## src/rtl/membus_arbiter.sv

```systemverilog
// Shared-memory bus arbiter: port 0 (CPU) has priority, renderer ports share round-robin,
// and a renderer starved by port 0 for MAX_WAIT cycles is promoted for one grant.
module membus_arbiter #(
   parameter int NUM_PORTS  = 4,
   parameter int ADDR_WIDTH = 18,
   parameter int RD_LATENCY = 1,
   parameter int MAX_WAIT   = 15
) (
   input  logic                             clk25,
   input  logic                             reset,
   input  logic [NUM_PORTS-1:0]             port_strobe,
   input  logic [NUM_PORTS-1:0]             port_write,
   input  logic [NUM_PORTS*ADDR_WIDTH-1:0]  port_addr,
   input  logic [NUM_PORTS*8-1:0]           port_wrdata,
   output logic [NUM_PORTS-1:0]             port_grant,
   output logic [NUM_PORTS-1:0]             port_ack,
   output logic [31:0]                      port_rddata,
   output logic                             mem_strobe,
   output logic                             mem_write,
   output logic [ADDR_WIDTH-1:0]            mem_addr,
   output logic [31:0]                      mem_wrdata,
   output logic [3:0]                       mem_bytesel,
   input  logic [31:0]                      mem_rddata
);

   localparam int PW = $clog2(NUM_PORTS);

   logic [PW-1:0]         r_rr_ptr;
   logic [7:0]            r_wait_cnt;
   logic [RD_LATENCY-1:0] r_pipe_vld;
   logic [PW-1:0]         r_pipe_idx [RD_LATENCY];

   logic                  w_rend_any;
   logic                  w_rend_vld;
   logic [PW-1:0]         w_rend_idx;
   logic                  w_take0;
   logic                  w_gnt_vld;
   logic [PW-1:0]         w_gnt_idx;
   logic [ADDR_WIDTH-1:0] w_addr;

   assign w_rend_any = |port_strobe[NUM_PORTS-1:1];

   // First requesting renderer, scanning rr_ptr upward and wrapping within 1..NUM_PORTS-1.
   always_comb begin
      int unsigned v_p;
      logic [PW-1:0] v_idx;
      w_rend_vld = 1'b0;
      w_rend_idx = '0;
      v_p        = 0;
      v_idx      = '0;
      for (int unsigned k = 0; k < NUM_PORTS - 1; k++) begin
         v_p = 32'(r_rr_ptr) + k;
         if (v_p >= NUM_PORTS) v_p = v_p - (NUM_PORTS - 1);
         v_idx = v_p[PW-1:0];
         if (!w_rend_vld && port_strobe[v_idx]) begin
            w_rend_vld = 1'b1;
            w_rend_idx = v_idx;
         end
      end
   end

   assign w_take0   = port_strobe[0] && !(w_rend_vld && (r_wait_cnt == 8'(MAX_WAIT)));
   assign w_gnt_vld = w_take0 || w_rend_vld;
   assign w_gnt_idx = w_take0 ? '0 : w_rend_idx;
   assign w_addr    = port_addr[int'(w_gnt_idx)*ADDR_WIDTH +: ADDR_WIDTH];

   always_comb begin
      port_grant  = '0;
      mem_strobe  = 1'b0;
      mem_write   = 1'b0;
      mem_addr    = '0;
      mem_wrdata  = '0;
      mem_bytesel = '0;
      if (w_gnt_vld) begin
         port_grant[w_gnt_idx] = 1'b1;
         mem_strobe  = 1'b1;
         mem_write   = port_write[w_gnt_idx];
         mem_addr    = w_addr;
         mem_wrdata  = {4{port_wrdata[int'(w_gnt_idx)*8 +: 8]}};
         mem_bytesel = 4'b0001 << w_addr[1:0];
      end
   end

   always_ff @(posedge clk25 or posedge reset) begin
      if (reset) begin
         r_rr_ptr   <= PW'(1);
         r_wait_cnt <= '0;
         r_pipe_vld <= '0;
         for (int unsigned i = 0; i < RD_LATENCY; i++) r_pipe_idx[i] <= '0;
      end else begin
         if (w_gnt_vld && !w_take0)
            r_rr_ptr <= (w_rend_idx == PW'(NUM_PORTS - 1)) ? PW'(1) : w_rend_idx + 1'b1;

         if (!w_rend_any || (w_gnt_vld && !w_take0))
            r_wait_cnt <= '0;
         else if (w_take0 && (r_wait_cnt < 8'(MAX_WAIT)))
            r_wait_cnt <= r_wait_cnt + 8'd1;

         r_pipe_vld[0] <= w_gnt_vld;
         r_pipe_idx[0] <= w_gnt_idx;
         for (int unsigned i = 1; i < RD_LATENCY; i++) begin
            r_pipe_vld[i] <= r_pipe_vld[i-1];
            r_pipe_idx[i] <= r_pipe_idx[i-1];
         end
      end
   end

   always_comb begin
      port_ack = '0;
      if (r_pipe_vld[RD_LATENCY-1]) port_ack[r_pipe_idx[RD_LATENCY-1]] = 1'b1;
   end

   assign port_rddata = mem_rddata;

endmodule

```

## config.mk

```make
export PLATFORM = asap7
export DESIGN_NAME = membus_arbiter
export DESIGN_NICKNAME = d
export VERILOG_FILES = /design/src/rtl/membus_arbiter.sv
export SDC_FILE = /design/constraint.sdc
export NUM_CORES = 1
export LEC_CHECK = 0
export ABC_CLOCK_PERIOD_IN_PS = 425
export BUFFER_PORTS_ARGS = -buffer_cell BUFx2_ASAP7_75t_R
export CORE_UTILIZATION = 37
export CORNER = TC
export DETAILED_ROUTE_END_ITERATION = 8
export GPL_TIMING_DRIVEN = 0
export PLACE_DENSITY = 0.88
export SLEW_MARGIN = 20
export SYNTH_ARGS = -nofsm -noshare
export SYNTH_HDL_FRONTEND = slang
export SYNTH_SLANG_ARGS = --single-unit
```

## constraint.sdc

```tcl
# times in ps, capacitances in fF
create_clock -name clk25 -period 425 [get_ports clk25]
set_input_delay 85 -clock clk25 [delete_from_list [all_inputs] [get_ports clk25]]
set_output_delay 85 -clock clk25 [all_outputs]
set_load 2 [all_outputs]
```

# Word-level counts from Yosys, hierarchy flattened

Cells that the tools add are included.

Output and inout port bits: 96
Word-level logic and storage cells: 77
Input bits: 146
Register bits after elaboration: 13

Eq/ne operators: 2
Multipliers: 1
$lt $le $gt $ge: 11
Mux-type cells: 32
Add/sub/neg operators: 7
Reductions and logical operators: 17
Shifts and indexed selects: 3

Operators by type and width:

| kind                                                                         | count |
|---|---|
| 72-bit by 8-bit variable part select with 18-bit output                      | 1 |
| 32-bit 2-to-1 mux                                                            | 1 |
| 32-bit by 6-bit variable part select with 8-bit output                       | 1 |
| 18-bit 2-to-1 mux                                                            | 1 |
| 2-bit 2-to-1 mux                                                             | 8 |
| 8-bit 2-to-1 mux                                                             | 2 |
| 2-bit by 3-bit less-than comparator with 1-bit output, second input constant | 5 |
| 4-bit 2-to-1 mux                                                             | 3 |
| 1-bit 2-to-1 mux                                                             | 11 |
| 8-bit by 1-bit adder with 8-bit output, second input constant                | 1 |
| 1-bit binary-select mux with 2-bit select                                    | 4 |
| 8-bit by 4-bit == test with 1-bit output, second input constant              | 1 |
| 1-bit logical AND                                                            | 8 |
| 8-bit by 4-bit less-than comparator with 1-bit output, second input constant | 1 |
| 3-bit >= comparator, second input constant                                   | 2 |
| 2-bit by 4-bit multiplier with 6-bit output, second input constant           | 1 |
| 2-bit subtractor, second input constant                                      | 3 |
| 1-bit zero test                                                              | 5 |
| 1-bit demux with 2-bit select                                                | 2 |
| 2-bit by 1-bit >= comparator with 1-bit output, second input constant        | 2 |
| 1-bit by 2-bit << shifter with 4-bit output, first input constant            | 1 |
| 2-bit by 1-bit adder with 3-bit output, second input constant                | 1 |
| 2-bit by 2-bit adder with 3-bit output, second input constant                | 1 |
| 2-bit by 3-bit >= comparator with 1-bit output, second input constant        | 1 |
| other kinds (5)                                                              | 6 |

# Longest topological paths before layout

Gate-level depths: netlist (run 1).

Depth after elaboration: 20
Gate-level depth with buffers: 9
Mapped depth without buffers: 6

# Least setup slack after synthesis (run 1)

No wires, ideal clock.

Path type: flip-flop to output port
Start: reg r_wait_cnt[0]
End: out mem_wrdata[11]
Cell stages (with the launch flop): 9
Slack: 13.5 ps
Path buffers: 3
Required time: 340.0 ps
Data arrival time: 326.5 ps
Path through: DFFASRHQNx1 OR4x1 OR3x1 AO221x1 BUFx6f BUFx6f AO222x2 OA21x2 BUFx2

Word-level cells in the longest chain between the ends: 7
Elaborated cells between the ends (all ways): 8
Classes of those cells: eq/ne: 1; shift: 1; mux: 2; reduce/logical: 4

RTL lines:

| item                                                   | line | RTL |
|---|---|---|
| from (decl)                                            | 29   | `logic [7:0] r_wait_cnt;` |
| from (signal assigned)                                 | 97   | `r_wait_cnt <= r_wait_cnt + 8'd1;` |
| 8-bit by 4-bit == test with 1-bit output (*)           | 62   | `assign w_take0 = port_strobe[0] && !(w_rend_vld && (r_wait_cnt == 8'(MAX_WAIT)));` |
| 1-bit logical AND (*)                                  | 62   |  |
| 1-bit zero test (*)                                    | 62   |  |
| 1-bit logical AND (*)                                  | 62   |  |
| 2-bit 2-to-1 mux                                       | 64   | `assign w_gnt_idx = w_take0 ? '0 : w_rend_idx;` |
| 32-bit by 6-bit variable part select with 8-bit output | 79   | `mem_wrdata = {4{port_wrdata[int'(w_gnt_idx)*8 +: 8]}};` |
| 32-bit 2-to-1 mux (*)                                  | 74   | `if (w_gnt_vld) begin` |
| to (decl)                                              | 21   | `output logic [31:0] mem_wrdata,` |

Mark *: on every way between the ends. The rest lies on a longest branch, timed or not.

# Final worst setup path (run 1)

Start: reg r_wait_cnt[0]
End: out mem_wrdata[18]

The elaborated chain is that of the path after synthesis.

==> results.md, run 1 <==
* Status: finished with violations
* Failing checks: setup timing
* Slew headroom at between 60% and 70%
* Clock sink total at 13
* Die width at 10.6 um
* Xor-xnor portion of the synthesized cell area at under 10%
* #FFs+latches synth at 13
* Die area at 113 sq um
* Setup ws final at -40.6 ps
* Min-Delay Path Class: reg -> reg
* Max-cap violations at 0
* All-Layer GR Usage at 11.9%
* Htree depth at 1
* Layout cell share with drive strength beyond 1 at between 80% and 90%
* Slew Viols, Final at 0
* Synth top area cells: DFFASRHQNx1 18%, BUFx2 17%, AO222x2 16%
* Final worst path period share at 110%
* P&R area growth vs syn at 89.0%
* DR vias/cell at 6.47
* Simple-Gate Fraction of Synth Area at between 20% and 30%
* Cell Int Power at about 0.25 mW
* Final setup viols at between 50 and 60
* CTS root buf: BUFx2
* P_leak at around 50 nW
* Area leader, netlist: DFFASRHQNx1
* Worst-path fanout max at 6
* Post-synthesis sequential area ratio at roughly 18%
* Worst R2R End: r_wait_cnt[2]
* Async set or reset register ratio after synthesis at 100%
* RSZ-0062 raised after global routing: true
* Ys flop type: DFFASRHQNx1
* Core area at approximately 70 sq um
* Antenna-violating nets left at 0
* Routed wire length at 1.22 mm
* Adder-Cell Fraction of Synth Area at 0%
* Final core utilization at around 73%
* Worst r2r src: r_rr_ptr[1]
* Final Hold Viols at 0
* Crit Path Category: reg -> out
* CP Data Arrival Time at between 300 and 400 ps
* Most instantiated cells after synthesis: 63 x BUFx2, 30 x AND2x2, 28 x OA21x2, 25 x AO222x2, 13 x DFFASRHQNx1
* Pwr/cell area at 7650 nW/um^2
* Post-synthesis compound-gate area fraction at between 30% and 40%
* Combinational share of power at a little under 90%
* Synth warn at 1
* Worst R2R Path Depth at 7
* Filler cell count at between 300 and 400
* Cell with the most instances after synthesis: BUFx2
* Avg Synthesized Cell Area at ~0.12 sq um
* Worst Setup SP: r_wait_cnt[0]
* Placed insts at between 500 and 600
* Die span in y at approximately 11 um
* Top Ports at about 240
* Post-Synthesis Cell Area at roughly 28 sq um
* Row count at 31
* Fin Clk Skew at roughly 2.6 ps
* Clock power share at roughly 5.0%
* Initial cell density of the core at 38.4%
* Clk slew on worst S/H paths at around 22 ps
* Crit path required time at about 340 ps
* Setup crit end: mem_wrdata[18]
* Port Buf Inserts at roughly 210
* Number of global-route vias before repair at approximately 3.4k
* CTS tree: built
* Largest family of logic cells by synthesized area: compound AO/OA/AOI/OAI gates
* Non-Filler Instances at between 500 and 600
* Fmax at 2150 MHz
* Post-route DRC at 0
* Yosys cell types at 32
* Largest net degree at the start of global routing at 14
* Crit path time final at 466 ps
* Crit end category: output pin
* Final GP Congestion at between 0.5 and 0.6
* Wire per inst at roughly 2.2 um
* Post-synth top area share at about 18%
* Clock Path Buffers at 2
* Number of diodes at 0
* Worst-Margin Slew at between 100 and 150 ps
* Clock latency on the worst-skew pair at around 40 ps
* Synthesized netlist cell count at about 240
* Setup crit start kind: flip-flop
* Nets at 630
* NetSw at around 0.14 mW
* Net Sw Frac at approximately 36%
* Drt pass-1 iters at 4
* Via count at around 3.5k
* Share of power burned in registers at ~8.5%
* Detailed placement HPWL at ~960 um
* R2R Setup Slk at around 140 ps
* Worst-case vdd ir drop at 1970 uV
* Initial DRC count at 100
* Global-route wire length before repair at roughly 1.7 mm
* CTS buffer count at 3
* Global route overflow at 0
[per-stage QoR]
step	area, sq um	setup TNS [ps]	setup WS (ps)	hold WS [ps]	total power, mW
floorplan	28.2	0	13.5	61.3	0.201
global placement	45.1	-911	-30.6	63.8	0.285
detailed placement	45.1	-1050	-34.1	64.3	0.287
CTS	51.5	-1693	-38.2	63.9	0.388
global route	52.2	-2334	-49.6	65.8	0.412
finish	52.2	-1812	-40.6	63.7	0.400
[final cells by class]
class,count,area (sq um),share of cell area (%)
Buffer,72,6.52,12.5
Clock buffer,4,0.292,0.558
Inverter,8,0.350,0.670
Tap cell,62,1.81,3.46
Timing Repair Buffer,228,20.9,40.0
Sequential cell,13,4.93,9.44
Multi-Input combinational cell,145,16.9,32.3
Tie cell,13,0.569,1.09
[registers in the layout (all words and copies together) (netlist names)]
| register | flops |
|---|---|
| r_wait_cnt | 8 |
| r_pipe_idx | 2 |
| r_rr_ptr | 2 |
| r_pipe_vld | 1 |
[layer usage]
layer	vias up	track usage, %	routed length, um
M1	1300	-	-
M2	1712	22.9	334
M3	378	22.9	509
M4	135	6.53	231
M5	2	6.30	141
M6	0	0	0
M7	-	0	0
[cell families (layout without fill, tap and decap cells)]
family | count (synthesis) | after routing
AO/OA/AOI/OAI | 73 | 73
flip-flops | 13 | 13
buffers and inverters | 80 | 312
XOR/XNOR | 3 | 3
AND/OR/NAND/NOR | 69 | 69
other | 1 | 13
[power by group through the flow]
stage / Sequential [mW] / Combinational (mW) / Clock, mW
finish: 0.0338 / 0.346 / 0.0201
global route: 0.0341 / 0.356 / 0.0216
CTS: 0.0338 / 0.334 / 0.0204
detailed placement: 0.0399 / 0.248 / 0
global placement: 0.0394 / 0.245 / 0
floorplan: 0.0386 / 0.163 / 0
[layout by cell type (no fill, tap or decap), drive strengths merged, types with 8 or more instances in the layout]
master	n
TIEHI	13
OA21	28
NOR2	8
DFFASRHQN	13
NAND2	8
BUF	304
AND2	30
INV	8
AO222	25
AND3	12
[worst max-delay path: stages, from the launching register on]
cell         delay [ps]
DFFASRHQNx1          64
OR4x1                45
OR3x1                42
AO221x1              37
BUFx6f               22
BUFx12f              18
AO222x2              39
OA21x2               31
BUFx3                22
BUFx6f               17
[how the worst min path moves through the flow]
stage / start / endpoint / slack, ps / cells after the start
after floorplan: r_wait_cnt[5] / r_wait_cnt[5] / 61 / 1
after global routing: r_wait_cnt[5] / r_wait_cnt[5] / 66 / 1
after CTS: r_wait_cnt[5] / r_wait_cnt[5] / 64 / 1
after detailed placement: r_wait_cnt[5] / r_wait_cnt[5] / 64 / 1
after global placement: r_wait_cnt[5] / r_wait_cnt[5] / 64 / 1
final: r_wait_cnt[5] / r_wait_cnt[5] / 64 / 1
[timing repair]
item,CTS,global route
gates resized for setup,129,11
setup buffers,19,1
hold buffers,0,0
pin swaps,18,7
endpoints found under the setup margin,56,55
Power figures use the tool's default switching activity.
==> run 2: changes to the inputs <==
--- a/config.mk
+++ b/config.mk
@@ -9,2 +9,3 @@
 export BUFFER_PORTS_ARGS = -buffer_cell BUFx2_ASAP7_75t_R
+export CAP_MARGIN = 10
 export CORE_UTILIZATION = 37
==> constraint.sdc (replaced) <==
# times in ps, capacitances in fF
create_clock -name clk25 -period 425 [get_ports clk25]
set_input_delay 42.5 -clock clk25 [delete_from_list [all_inputs] [get_ports clk25]]
set_output_delay 42.5 -clock clk25 [all_outputs]
set_load 2 [all_outputs]
==> run 2 against run 1 <==
  * The run now ends clean
  * Final area fell by 5.3%
  * Worst hold slack got worse by 41 ps
  * Clock-buffer cell count did not move
  * Via count fell by 1.6%
  * Clock skew rose by 0.14 ps
  * Combinational power fell by 11%
  * Register-to-register slack improved by 16 ps
  * Fmax rose by 9.9%
  * Critical endpoint is now mem_addr[1]
  * Largest power group unchanged
==> results.md, run 2 (same netlist as run 1, synthesis figures left out) <==
* Status: finished clean
* Largest regs: r_wait_cnt x8, r_pipe_idx x2, r_rr_ptr x2
* Worst-case vdd ir drop at 1890 uV (-4.3%)
* Top Ports at 242 (unchanged)
* Final setup viols at 0 (-100%)
* Most frequent cells in the layout: 217 x BUFx2, 41 x BUFx3, 34 x BUFx6f
* All-Layer GR Usage at 10.8% (-1.1 points)
* Global route overflow at 0 (unchanged)
* Final worst path period share at 99.7% (-9.8 points)
* Crit path time final at 424 ps (-41.8 ps)
* Worst r2r src: r_wait_cnt[1]
* Worst-Margin Slew at 106 ps (-0.883 ps)
* CTS buffer count at 3 (unchanged)
* Final Hold Viols at 0 (unchanged)
* DR vias/cell at 6.47 (about the same)
* Nets at 622 (-1.3%)
* P&R area growth vs syn at 79.1%
* Crit path required time at 383 ps (+42 ps)
* Hold Slack at 22.6 ps (-41.1 ps)
* Max reg flops at 8 (unchanged)
* Number of diodes at 0 (unchanged)
* Global-route wire length before repair at 1.56 mm (-8.4%)
* Worst R2R End: r_wait_cnt[2]
* Largest net degree at the start of global routing at 14 (unchanged)
* Footprint of the multi-input gates at 16.7 sq um (-0.95%)
* R2R Setup Slk at 155 ps (+16 ps)
* CTS root buf: BUFx2
* Number of global-route vias before repair at 3247 (-4.1%)
* Via count at 3472 (-1.6%)
* Crit end category: output pin
* Fmax at 2360 MHz (+9.9%)
* Min-Delay Path Class: in -> async
* Core area at 71.9 sq um (unchanged)
* Antenna-violating nets left at 0 (unchanged)
* Initial DRC count at 73 (-27%)
* Initial cell density of the core at 38.4% (unchanged)
* Post-route DRC at 0 (unchanged)
* Detailed placement HPWL at 956 um (unchanged)
* Slew headroom at 66.7% (+0.28 points)
* CTS tree: built
* CP Data Arrival Time at 381 ps (about the same)
* Die span in y at 10.6 um (unchanged)
* Clk slew on worst S/H paths at 22 ps (about the same)
* Max-cap violations at 0 (unchanged)
* Crit Path Category: reg -> out
* Worst-path fanout max at 6 (unchanged)
* P_leak at 46.0 nW (-10%)
* Fin Clk Skew at 2.69 ps (+0.137 ps)
* Clock Path Buffers at 2 (unchanged)
* Clock latency on the worst-skew pair at 40 ps (about the same)
* Routed wire length at 1.15 mm (-5.4%)
* Row count at 31 (unchanged)
* Top reg by flops: r_wait_cnt
* Layout cell share with drive strength beyond 1 at 82.5% (-0.50 points)
* RSZ-0062 raised after global routing: true
* Worst R2R Path Depth at 5 (-2)
* Post-CTS Hold Buffers at 0 (unchanged)
* Drt pass-1 iters at 4 (unchanged)
* Pwr/cell area at 7300 nW/um^2 (-4.5%)
* Final GP Congestion at 0.567 (unchanged)
* Port Buf Inserts at 208 (unchanged)
* Die area at 113 sq um (unchanged)
* Htree depth at 1 (unchanged)
* Die width at 10.6 um (unchanged)
* Setup crit start kind: flip-flop
* Total chip power at 0.361 mW (-9.6%)
* Sequential Area at 4.93 sq um (unchanged)
* Most common cell after layout, fill and taps aside: BUFx2
* Filler cell count at 388 (+13%)
* Clock sink total at 13 (unchanged)
* Wire per inst at 2.14 um (-4.0%)
* Slew Viols, Final at 0 (unchanged)
[run 2: changes by cell type in the layout (fill, tap and decap cells not counted)]
cell     change
AND3x4       -1
BUFx3        -6
BUFx2       +22
NAND2x2      -1
BUFx12f      -1
NAND2x1      +1
BUFx6f      -25
BUFx4f       +2
AND3x2       +1
[run 2: area by class of cell]
type,count,area share (%)
tie,13,1.15
buffer,72,12.8
clock buffer,4,0.589
multi-input combinational,145,33.7
inverter,8,0.707
sequential,13,9.96
tap,62,3.65
timing repair buffer,220,37.4
[run 2: routing by layer]
metal  global-route usage, %  vias to the layer above  routed length [um]
M1                         -                     1284                   -
M2                      20.6                     1673                 310
M3                      20.9                      384                 486
M4                      6.09                      131                 230
M5                      5.55                        0                 122
M6                         0                        0                   0
M7                         0                        -                   0
[run 2: what timing repair did]
action,in CTS,in global routing
gates resized for setup,6,89
pin swaps,5,10
setup endpoints to repair,46,32
setup buffers,8,4
[run 2: per-stage QoR]
stage          utilization (%)  instance area, sq um  TNS (ps)  setup slack, ps  cells
6_report                  68.8                  49.5         0             1.28    537
5_1_grt                   68.8                  49.5      -206            -9.65    537
3_3_place_gp              62.8                  45.1         0             26.9    521
3_5_place_dp              62.8                  45.1         0             20.8    521
2_1_floorplan                -                  28.2         0             56.0    251
4_1_cts                   64.6                  46.5         0            0.845    533
[run 2: worst max path at each step]
| stage | cells past startpoint | startpoint | to |
|---|---|---|---|
| final | 9 | r_wait_cnt[3] | mem_addr[1] |
| after global routing | 9 | r_wait_cnt[3] | mem_wrdata[23] |
| after CTS | 9 | r_wait_cnt[0] | mem_wrdata[26] |
| after detailed placement | 9 | r_rr_ptr[1] | mem_wrdata[24] |
| after global placement | 9 | r_rr_ptr[1] | mem_wrdata[16] |
| after floorplan | 8 | r_wait_cnt[0] | mem_wrdata[11] |
[run 2: power breakdown]
part / total, mW / internal [mW] / leakage [nW] / switching [mW]
combinational: 0.307 / 0.184 / 43.6 / 0.123
clock: 0.0201 / 0.00953 / 0.273 / 0.0105
sequential: 0.0338 / 0.0311 / 2.06 / 0.00275
[run 2: critical path, stage by stage, from the launching register on]
cell,delay [ps]
DFFASRHQNx1,64
OR4x1,45
OR3x1,42
AO221x1,38
BUFx6f,22
BUFx6f,20
AO22x2,29
AO221x1,37
AND2x2,25
BUFx6f,17
